--- src/rtl/memwrite_display.sv ---
// Snoops CPU data-memory writes into a 16-entry shadow file and shows the switch-selected
// entry on LEDs and a 4-digit hex display. MEMWRITE_DISPLAY_DEBOUNCE_EN enables the switch debouncer.
module memwrite_display #(
    parameter int unsigned SCAN_DIV  = 50000,
    parameter int unsigned DB_CYCLES = 1000000
) (
    input  logic        clk,
    input  logic        rst,
    input  logic        memwrite,
    input  logic [15:0] writeaddr,
    input  logic [15:0] writedata,
    input  logic [3:0]  sw,
    output logic [15:0] LED,
    output logic [6:0]  seg,
    output logic [3:0]  an
);

    localparam logic [15:0] DIV_MAX = 16'(SCAN_DIV - 1);

    if (SCAN_DIV < 2 || SCAN_DIV > 65535 || DB_CYCLES < 2 || DB_CYCLES > 1048575)
    begin : g_bad_param
        $error("memwrite_display: parameter out of range");
    end

    logic [15:0] shadow_q [16];
    logic [15:0] shadow_d [16];
    logic [3:0]  sync1_q, sync1_d;
    logic [3:0]  sw_s_q, sw_s_d;
    logic [3:0]  sel_q, sel_d;
    logic [15:0] led_q, led_d;
    logic [15:0] div_q, div_d;
    logic [1:0]  digit_q, digit_d;
    logic [6:0]  seg_q, seg_d;
    logic [3:0]  an_q, an_d;
    logic        wr_hit;
    logic [3:0]  nib;

`ifdef MEMWRITE_DISPLAY_DEBOUNCE_EN
    localparam logic [19:0] DB_MAX = 20'(DB_CYCLES - 1);
    logic [3:0]  cand_q, cand_d;
    logic [19:0] dbcnt_q, dbcnt_d;
`endif

    function automatic logic [6:0] hex7(input logic [3:0] v);
        logic [6:0] p;
        case (v)
            4'h0: p = 7'h40;
            4'h1: p = 7'h79;
            4'h2: p = 7'h24;
            4'h3: p = 7'h30;
            4'h4: p = 7'h19;
            4'h5: p = 7'h12;
            4'h6: p = 7'h02;
            4'h7: p = 7'h78;
            4'h8: p = 7'h00;
            4'h9: p = 7'h10;
            4'hA: p = 7'h08;
            4'hB: p = 7'h03;
            4'hC: p = 7'h46;
            4'hD: p = 7'h21;
            4'hE: p = 7'h06;
            default: p = 7'h0E;
        endcase
        return p;
    endfunction

    always_comb begin
        wr_hit   = memwrite && (writeaddr[15:4] == 12'h000);
        shadow_d = shadow_q;
        if (wr_hit) shadow_d[writeaddr[3:0]] = writedata;
        // Write-first bypass so a write to the shown entry lands on LED immediately
        led_d = (wr_hit && writeaddr[3:0] == sel_q) ? writedata : shadow_q[sel_q];

        sync1_d = sw;
        sw_s_d  = sync1_q;
        sel_d   = sel_q;
`ifdef MEMWRITE_DISPLAY_DEBOUNCE_EN
        cand_d  = cand_q;
        dbcnt_d = dbcnt_q;
        if (sw_s_q != cand_q) begin
            cand_d  = sw_s_q;
            dbcnt_d = '0;
        end else begin
            if (dbcnt_q != DB_MAX) dbcnt_d = dbcnt_q + 20'd1;
            if (dbcnt_d == DB_MAX) sel_d = cand_q;
        end
`else
        sel_d = sw_s_q;
`endif

        nib     = led_q[{digit_q, 2'b00} +: 4];
        div_d   = div_q + 16'd1;
        digit_d = digit_q;
        seg_d   = seg_q;
        an_d    = an_q;
        if (div_q == DIV_MAX) begin
            div_d   = '0;
            digit_d = digit_q + 2'd1;
            seg_d   = hex7(nib);
            an_d    = ~(4'b0001 << digit_q);
        end
    end

    always_ff @(posedge clk) begin
        if (rst) begin
            shadow_q <= '{default: '0};
            sync1_q  <= '0;
            sw_s_q   <= '0;
            sel_q    <= '0;
            led_q    <= '0;
            div_q    <= '0;
            digit_q  <= '0;
            seg_q    <= 7'h7F;
            an_q     <= 4'hF;
`ifdef MEMWRITE_DISPLAY_DEBOUNCE_EN
            cand_q   <= '0;
            dbcnt_q  <= '0;
`endif
        end else begin
            shadow_q <= shadow_d;
            sync1_q  <= sync1_d;
            sw_s_q   <= sw_s_d;
            sel_q    <= sel_d;
            led_q    <= led_d;
            div_q    <= div_d;
            digit_q  <= digit_d;
            seg_q    <= seg_d;
            an_q     <= an_d;
`ifdef MEMWRITE_DISPLAY_DEBOUNCE_EN
            cand_q   <= cand_d;
            dbcnt_q  <= dbcnt_d;
`endif
        end
    end

    assign LED = led_q;
    assign seg = seg_q;
    assign an  = an_q;

endmodule

--- config.mk ---
export PLATFORM = ihp-sg13g2
export DESIGN_NAME = memwrite_display
export DESIGN_NICKNAME = d
export VERILOG_FILES = /design/src/rtl/memwrite_display.sv
export SDC_FILE = /design/constraint.sdc
export NUM_CORES = 1
export LEC_CHECK = 0
export ABC_AREA = 1
export BUFFER_PORTS_ARGS = -buffer_cell sg13g2_buf_4
export CORE_ASPECT_RATIO = 2
export CORE_UTILIZATION = 40
export CTS_BUF_LIST = sg13g2_buf_8 sg13g2_buf_16
export DETAILED_ROUTE_END_ITERATION = 7
export GPL_TIMING_DRIVEN = 0
export RECOVER_POWER = 100
export SLEW_MARGIN = 10
export SYNTH_ARGS = -nofsm -noshare
export SYNTH_HDL_FRONTEND = slang
export SYNTH_SLANG_ARGS = --single-unit
--- constraint.sdc ---
create_clock -name clk -period 1.4 [get_ports clk]
set_input_delay 0.14 -clock clk [delete_from_list [all_inputs] [get_ports clk]]
set_output_delay 0.14 -clock clk [all_outputs]
set_load 0.01 [all_outputs]
; ---- Yosys cells after proc, flatten, opt, wreduce, memory -nomap -nowiden
; Memory sizes are Yosys's and may differ from the RTL's. A register that Yosys moved wholly into a read port is not among the register bits.
; Cells that the tools add are included.
[classes]
shift = 2
add_sub_neg = 2
mux = 7
eq_ne = 2
reduce_logical = 5
bitwise_logic = 3
order_cmp = 3
[ops]
columns = cell, n
row1 = bitwise mux 256 bit, 1
row2 = binary-select mux 16 bit (select 4 bit), 1
row3 = demux 16 bit (select 4 bit), 1
row4 = two-way mux 16 bit, 4
row5 = "adder 16 x 1 -> 16 bit, second input constant", 1
row6 = "equality test 16 bit, second input constant", 1
row7 = variable part select 16 x 5 -> 4 bit, 1
row8 = logical NOT 12 bit, 1
row9 = "greater-or-equal comparator 5 bit, second input constant", 2
row10 = inverter 4 -> 5 bit, 2
row11 = "less-than comparator 5 x 1 -> 1 bit, second input constant", 1
row12 = equality test 4 bit, 1
row13 = inverter 4 bit, 1
row14 = "left shift 1 x 2 -> 4 bit, first input constant", 1
row15 = logical AND 1 bit, 3
row16 = "adder 2 x 1 -> 2 bit, second input constant", 1
row17 = OR reduction 2 bit, 1
[totals]
inputBits = 39
ff_bits = 306
romBits = 112
memories = 1
output_inout_bits = 27
[memory_table]
columns = memory, words, word_bits, read_ports, rd_ports_with_merged_regs, write_ports, line
row1 = (no name shown), 16, 7, 1, 1, 0, 46  ; case (v)

; ---- Depth between registers and ports, before layout
; Gate-level depths: netlist of run 1.
[logic_depth]
ltp_word = 6
mapped_depth = 12

; ---- Least setup slack after synthesis of run 1
; No wires, ideal clock.
[synth_timing]
path_type = register to register
startpoint = register div_q[0]
endpoint = register div_q[15]
period_less_slack_ps = 1282
path_stages_with_launch = 10
slack_ps = 118
arrival_ps = 1163
cell_sequence = dfrbpq_1 -> nand2_2 -> nor3_2 -> nand4_1 -> nor3_2 -> nand3_1 -> nor3_2 -> nand2_2 -> nand2b_2 -> nor2b_2
[synth_between]
elab_chain_cells = 2
elab_cells_between_ends = 3
[synth_lines]
columns = item, line
row1 = start: declaration, 31  ; logic [15:0] div_q, div_d;
row2 = start signal: assignment, 125  ; div_q <= div_d;
row3 = "parallel branches: the longest is 2 deep, another holds adder 16 x 1 -> 16 bit", --
; Parallel ways; which one is timed is not known.
; A chain may end at the register's enable or synchronous reset.

; ---- Final worst setup path of run 1
[layout_timing]
startpoint = register sel_q[0]
endpoint = register led_q[1] (netlist: LED[1])
[layout_between]
elab_chain_cells = 5
elab_cells_between_ends = 7
[layout_lines]
columns = item, line
row1 = start: declaration, 29  ; logic [3:0] sel_q, sel_d;
row2 = start signal: assignment, 123  ; sel_q <= sel_d;
row3 = inverter 4 -> 5 bit (implied by the code), 72  ; led_d = (wr_hit && writeaddr[3:0] == sel_q) ? writedata : shadow_q[sel_q];
row4 = binary-select mux 16 bit (select 4 bit), 72
row5 = two-way mux 16 bit (implied by the code) (2 in series), 72
row6 = two-way mux 16 bit (*), 72
row7 = end signal: assignment, 124  ; led_q <= led_d;
row8 = end: declaration, 30  ; logic [15:0] led_q, led_d;
; Every way passes the cells marked *; elsewhere a longest branch is shown, timed or not. The select of a mux whose other input is x is not followed.

==> metrics.md, run 1 <==
| Metric | Value |
|---|---|
| Port bufs | `between 40 and 50` |
| Distinct cell type count after synthesis | `26` |
| Clock Latency Late Sink | `0.27 ns` |
| Vias | `between 15000 and 20000` |
| CP startpoint | `sel_q[0]` |
| Crit-path slowest cell | `o21ai_1` |
| Core area | `70200 µm²` |
| Final #Nets | `2555` |
| Clock slew at reported path FFs | `0.02 ns` |
| Failing checks | `setup timing` |
| Internal power | `around 18000 µW` |
| Final ANT Viol Nets | `0` |
| Crit path launch type | `flip-flop` |
| CTS tree | `done` |
| First-pass GRT wire length | `119000 µm` |
| Synth Area per Inst | `14.9 µm²` |
| Worst Hold Class | `in -> reg` |
| Root Buffer | `buf_16` |
| Yosys warnings | `1` |
| Crit Path Max Fanout | `5` |
| Dpl hpwl | `70200 µm` |
| Fmax achieved | `0.617 GHz` |
| CTS Buf Count | `49` |
| Maximum vdd drop | `just over 30000 µV` |
| Register share of total power | `around 58%` |
| Finished Core Util | `51.4%` |
| Post-DR wirelength/cell | `between 30 and 40 µm` |
| Fin. Hold Viols | `0` |
| Max-fanout violation count | `0` |
| Clock buffer depth | `3` |
| Vias in the first global route | `14411` |
| Total track usage | `between 10% and 20%` |
| Gate power share | `4.6%` |
| Synth-to-layout area growth | `27.3%` |
| Worst Clk Skew | `0.00531 ns` |
| Crit-path max cell delay | `0.41 ns` |
| Reg2reg end | `LED[1]` |
| Max Slew Vio Count | `0` |
| Max-Cap Viols | `0` |
| Die Footprint | `91900 µm²` |
| Ratio of cells with drive above 1 in the final layout | `10.7%` |
| Tap cells | `0` |
| DRT Pass-1 Iters | `6` |
| Rel. slew slack | `between 70% and 80%` |
| # rows | `slightly below 100` |
| Synthesized instance count | `between 1500 and 2000` |
| DRC Markers | `0` |
| GRT Residual Overflow | `0` |
| Diode count | `0` |
| Clock power share | `a little under two fifths` |
| RSZ-0062 raised after global routing | `yes` |
| Reg2reg path depth | `10` |
| Largest net degree at the start of global routing | `9` |
| Critical path type | `reg -> reg` |
| Net Switching | `around 3500 µW` |
| Starting Density | `40.4%` |
| Critical path, cell by cell | `inv_4 > buf_8 > buf_16 > buf_16 > buf_2 > a21oi_1 > a22oi_1 > o21ai_1 > a22oi_1 > a21oi_1` |
| Post-Route WL | `85400 µm` |
| Routability cong. | `roughly 0.57` |
| Die Span Y | `approximately 400 µm` |
| Io pins | `66` |
| Die W | `223 µm` |
| R2r setup slk | `-0.22 ns` |
| Initial DRC count | `about 1500` |
| Minimum clock period | `1.62 ns` |
| Num Clock Sinks | `313` |
| CP Capture Point | `LED[1]` |
| Leak | `2.33 µW` |
| Initial antenna violation count | `0` |
| Setup crit end kind | `flip-flop` |
| Pre-CTS setup slack | `-0.796 ns` |
| H-tree depth | `3` |
| Period utilization | `116%` |
| HP Start | `rst` |
| Hold slack | `0.233 ns` |
| Status | `finished, violations left` |
| PD cells | `a little under 600 nW/µm²` |
| Finish-stage setup viols | `164` |
| Worst-margin pin slew | `approximately 0.53 ns` |
| Synthesized area | `approximately 28000 µm²` |
| Worst Path Arrival | `~1.8 ns` |
| Crit path required time | `~1.5 ns` |
| R2r startpoint | `sel_q[0]` |
| Number of vias per cell | `about 6.3` |
| Slack of the critical path | `-0.220 ns` |
| Seq/Total Area, Yosys | `54.1%` |
| Synthesized flop and latch total | `between 300 and 400` |
| Switch share | `roughly 16%` |
-- sequential cells by signal (all words and copies together), names as in the netlist --
name	count
sel_d	4
digit_q	2
sw_s_d	4
sel_q	4
div_q	16
LED	16
an	4
seg	7
shadow_q	256
-- worst min-delay path by stage --
stage,end,slack [ns],cells after the start
after floorplan,sw_s_d[0],0.23,1
after global placement,sel_q[2],0.25,1
after detailed placement,sel_d[1],0.25,1
after CTS,sel_d[3],0.08,3
after global routing,sel_d[3],0.22,3
final,sel_d[3],0.23,3
-- critical path: cells and delay by family, from the launching register on --
kind                   cells  cell delay [ns]
buffers and inverters      5             0.35
flip-flops                 1             0.23
AO/OA/AOI/OAI              5             0.89
-- per-stage QoR --
stage / instances / power (µW) / cell area [µm²] / setup TNS, ns
after global routing: 2516 / 21500 / 36100 / -23.54
final: 2516 / 21100 / 36100 / -9.19
after floorplan: 2215 / 12700 / 30600 / 0
after global placement: 2263 / 13000 / 31300 / -79.13
after CTS: 2493 / 21000 / 35700 / -6.39
after detailed placement: 2414 / 13100 / 32400 / -113.57
-- power groups by stage --
stage	combinational [µW]	sequential [µW]	clock, µW
floorplan	459	12200	0
global placement	764	12200	0
detailed placement	858	12200	0
CTS	916	12100	7980
global route	1050	12100	8310
finish	966	12100	7960
-- layout by cell type (no fill, tap or decap), types with 7 or more instances in the layout --
cell type and count:
a21o_1 10, a21oi_1 394, a21oi_2 11, a22oi_1 41, and2_1 17, buf_1 248, buf_16 57, buf_2 86
buf_4 39, buf_8 23, dfrbpq_1 306, dfrbpq_2 7, dlygate4sd2_1 17, inv_1 295, nand2_1 91, nand2_2 12
nand3_1 53, nor2_1 38, nor2_2 15, nor2b_1 15, nor3_1 18, o21ai_1 375, tiehi 313
-- synthesized netlist by cell type --
master	count	area (µm²)
xnor2_1	1	14.5
buf_2	32	290
nand4_1	3	32.7
nor2b_1	16	145
o21ai_1	375	3400
buf_1	142	1030
a21o_1	10	127
nand2_1	93	675
nor2_1	53	385
nor4_1	3	32.7
nor3_1	21	191
and2_1	17	154
nand2_2	10	109
nand2b_1	1	9.07
a22oi_1	41	445
nand3_1	53	481
or4_1	1	14.5
a21oi_1	405	3670
inv_1	302	1640
tiehi	1	7.26
nand2b_2	1	14.5
dfrbpq_1	313	15300
xor2_1	4	58.1
nor2b_2	1	12.7
nor3_2	3	49.0
a221oi_1	1	14.5
-- layer usage --
| metal | track usage (%) | part of all wire, % | wire length [µm] | vias up |
|---|---|---|---|---|
| Metal5 | 0 | 0.0023 | 2 | - |
| Metal3 | 12.9 | 31 | 26500 | 1168 |
| Metal1 | - | - | - | 7526 |
| Metal4 | 5.91 | 20 | 16900 | 2 |
| Metal2 | 32.2 | 49 | 42000 | 7210 |
-- layout make-up --
| cell class | count | area (µm²) |
|---|---|---|
| Fill cell | 4047 | 34200 |
| Sequential cell | 313 | 15300 |
| Multi-Input combinational cell | 1113 | 10200 |
| Timing Repair Buffer | 258 | 2830 |
| Tie cell | 313 | 2270 |
| Clock buffer | 50 | 2270 |
| Inverter | 302 | 1670 |
| Buffer | 166 | 1490 |
| Clock inverter | 1 | 5.44 |
-- cells by family after synthesis --
| family | share of synthesized area [%] |
|---|---|
| buffers and inverters | 10.5 |
| xor gates and xnor gates | 0.256 |
| other | 0.0256 |
| and+or+nand+nor | 8.13 |
| AOI/OAI and AO/OA | 27.0 |
| DFF | 54.1 |
-- timing repair --
item | CTS | global route
pin swaps | 32 | 58
endpoints found under the setup margin | 262 | 278
endpoints found under the hold margin | 4 | 0
hold buffers | 4 | 0
setup buffers | 29 | 29
resized for setup | 159 | 88
Power figures use the tool's default switching activity.
==> run 2, diff against run 1 <==
- ABC_AREA: 1 -> default
==> metrics.md, run 2 <==
| Metric | Value |
|---|---|
| Status | `finished, violations left` |
| Failing checks | `setup timing` |
| Multi-input gate area | `11900 µm²` |
| Die Span Y | `a little over 400 µm` |
| Storage cell area | `15300 µm²` |
| Period utilization | `102%` |
| Total track usage | `11.2%` |
| Clock Latency Late Sink | `0.27 ns` |
| Synth Area per Inst | `between 15 and 20 µm²` |
| Initial DRC count | `1216` |
| Number of vias per cell | `6.49` |
| DRC Markers | `0` |
| CTS tree | `done` |
| Synthesized flop and latch total | `313` |
| Clock slew at reported path FFs | `0.02 ns` |
| Num Clock Sinks | `between 300 and 400` |
| CTS Buf Count | `49` |
| Rel. slew slack | `83.9%` |
| Post-DR wirelength/cell | `37.0 µm` |
| Io pins | `66` |
| Slack of the critical path | `-0.0214 ns` |
| Max Slew Vio Count | `0` |
| Core area | `71700 µm²` |
| Yosys warnings | `1` |
| Main flop type after synthesis | `dfrbpq_1` |
| Maximum vdd drop | `12500 µV` |
| Dpl hpwl | `63500 µm` |
| Root Buffer | `buf_16` |
| Post-Route WL | `79900 µm` |
| Synth-to-layout area growth | `24.9%` |
| PD cells | `577 nW/µm²` |
| Fin. Hold Viols | `0` |
| Synthesized area | `29000 µm²` |
| Die Footprint | `93600 µm²` |
| Minimum clock period | `1.42 ns` |
| Final ANT Viol Nets | `0` |
| Leak | `roughly 2.4 µW` |
| Ratio of cells with drive above 1 in the final layout | `14.3%` |
| Setup crit end kind | `flip-flop` |
| Tap cells | `0` |
| Most common library cell in the layout ignoring fill and taps | `nand2_1` |
| Most flops, register | `shadow_q` |
| Largest net degree at the start of global routing | `9` |
| FILL cells | `roughly 4000` |
| Max-Cap Viols | `0` |
| Cell Area, Placed | `about 33000 µm²` |
| Port bufs | `44` |
| Vias | `14033` |
| Worst-margin pin slew | `0.404 ns` |
| Commonest cells post-synth | `nand2_1 (494), dfrbpq_1 (313), a21oi_1 (227)` |
| Final #Nets | `2201` |
| Initial antenna violation count | `0` |
| Worst Path Arrival | `1.54 ns` |
| Design area | `36200 µm²` |
| Max-fanout violation count | `0` |
| RSZ-0062 raised after global routing | `yes` |
| Diode count | `0` |
| GRT Residual Overflow | `0` |
| Synth area leaders | `dfrbpq_1 (53%), nand2_1 (12%), mux4_1 (11%)` |
| Commonest non-fill, non-tap cells in the layout | `nand2_1 (495), tiehi (313), dfrbpq_1 (307)` |
| First-pass GRT wire length | `112000 µm` |
| # rows | `100` |
| Yosys top cell by area | `dfrbpq_1` |
| Die W | `225 µm` |
| Crit Path Max Fanout | `8` |
| DRT Pass-1 Iters | `4` |
| Fmax achieved | `a little over 0.7 GHz` |
| Distinct cell type count after synthesis | `33` |
| R2r setup slk | `-0.02 ns` |
| Crit path launch type | `flip-flop` |
| H-tree depth | `3` |
| Synthesized instance count | `1578` |
| Max reg flops | `around 260` |
| Setup TNS | `-0.0278 ns` |
| Finish-stage setup viols | `3` |
| Hold slack | `0.157 ns` |
| Vias in the first global route | `13138` |
| Synth top area share | `53.0%` |
| Crit path required time | `~1.5 ns` |
| Critical path type | `reg -> reg` |
| Starting Density | `just over 40%` |
| Worst Hold Class | `in -> reg` |
| Most frequent cell after synthesis | `nand2_1` |
| Clock buffer depth | `3` |
| Routability cong. | `0.525` |
| Seq/Total Area, Yosys | `53.0%` |
| Finished Core Util | `50.4%` |
| Worst Clk Skew | `0.00943 ns` |
[run 2: cell types whose count changed after synthesis, sizes merged, moves of 14 or more]
cell | previous run | this run
nand2 | 103 | 524
nand4 | 3 | 19
nor4 | 3 | 21
inv | 302 | 23
nor3 | 24 | 8
a21oi | 405 | 259
a22oi | 41 | 2
nand3 | 53 | 22
mux4 | 0 | 84
o21ai | 375 | 27
nor2 | 53 | 39
[run 2: kinds of logic after synthesis]
logic type	Yosys count	share of synthesized area (%)
AOI/OAI and AO/OA	292	9.83
xor gates and xnor gates	23	1.15
buffers and inverters	187	5.82
DFF	313	53.0
muxes	84	11.1
other	1	0.0251
and+or+nand+nor	678	19.1
[run 2: worst max-delay path, stage by stage (launching register included)]
cell,delay (ns)
dfrbpq_2,0.19
buf_8,0.09
buf_16,0.08
buf_8,0.08
buf_16,0.08
mux4_1,0.30
mux4_1,0.21
nand3_1,0.11
o21ai_1,0.11
[run 2: layout make-up]
type | count | share of cell area (%)
flip-flops and latches | 313 | 42.4
multi-input cells | 1077 | 32.9
repair buffers | 226 | 6.89
tie cells | 313 | 6.28
clock buffers | 50 | 6.27
plain buffers | 159 | 4.82
inverters | 23 | 0.346
clock inverters | 1 | 0.0151
[run 2: stage by stage]
step	instances	power, µW	setup WS [ns]
6_report	2162	20900	-0.0214
5_1_grt	2162	21200	-0.0486
4_1_cts	2141	20800	-0.00108
3_5_place_dp	2049	12900	-0.817
3_3_place_gp	1934	12800	-0.327
2_1_floorplan	1890	12600	0.136
[run 2: final timing paths]
check,startpoint,end,depth (start not counted)
worst max-delay path,sel_q[1],LED[12],8
worst min-delay path,writedata[5],shadow_q[5],3
worst max register to register,sel_q[1],LED[12],8
worst min register to register,sw_s_d[3],sel_d[3],1
[run 2: metal layers]
metal / wire length [µm] / GRT usage, % / part of all wire [%] / vias to the layer above
Metal1: - / - / - / 6557
Metal2: 42400 / 30.8 / 53 / 6677
Metal3: 25800 / 12.4 / 32 / 793
Metal4: 11700 / 4.04 / 15 / 6
Metal5: 7 / 0 / 0.0088 / -
[run 2: what timing repair did]
action | 4_1_cts | 5_1_grt
setup endpoints to repair | 213 | 175
hold buffers | 4 | 0
gates resized for setup | 110 | 62
endpoints found under the hold margin | 4 | 0
pin swaps | 18 | 21
setup buffers | 39 | 24
[run 2: power by group]
group          switching (µW)  internal, µW
Clock                    2770          5200
Combinational             513           278
Sequential               7.19         12100
Total                    3290         17600
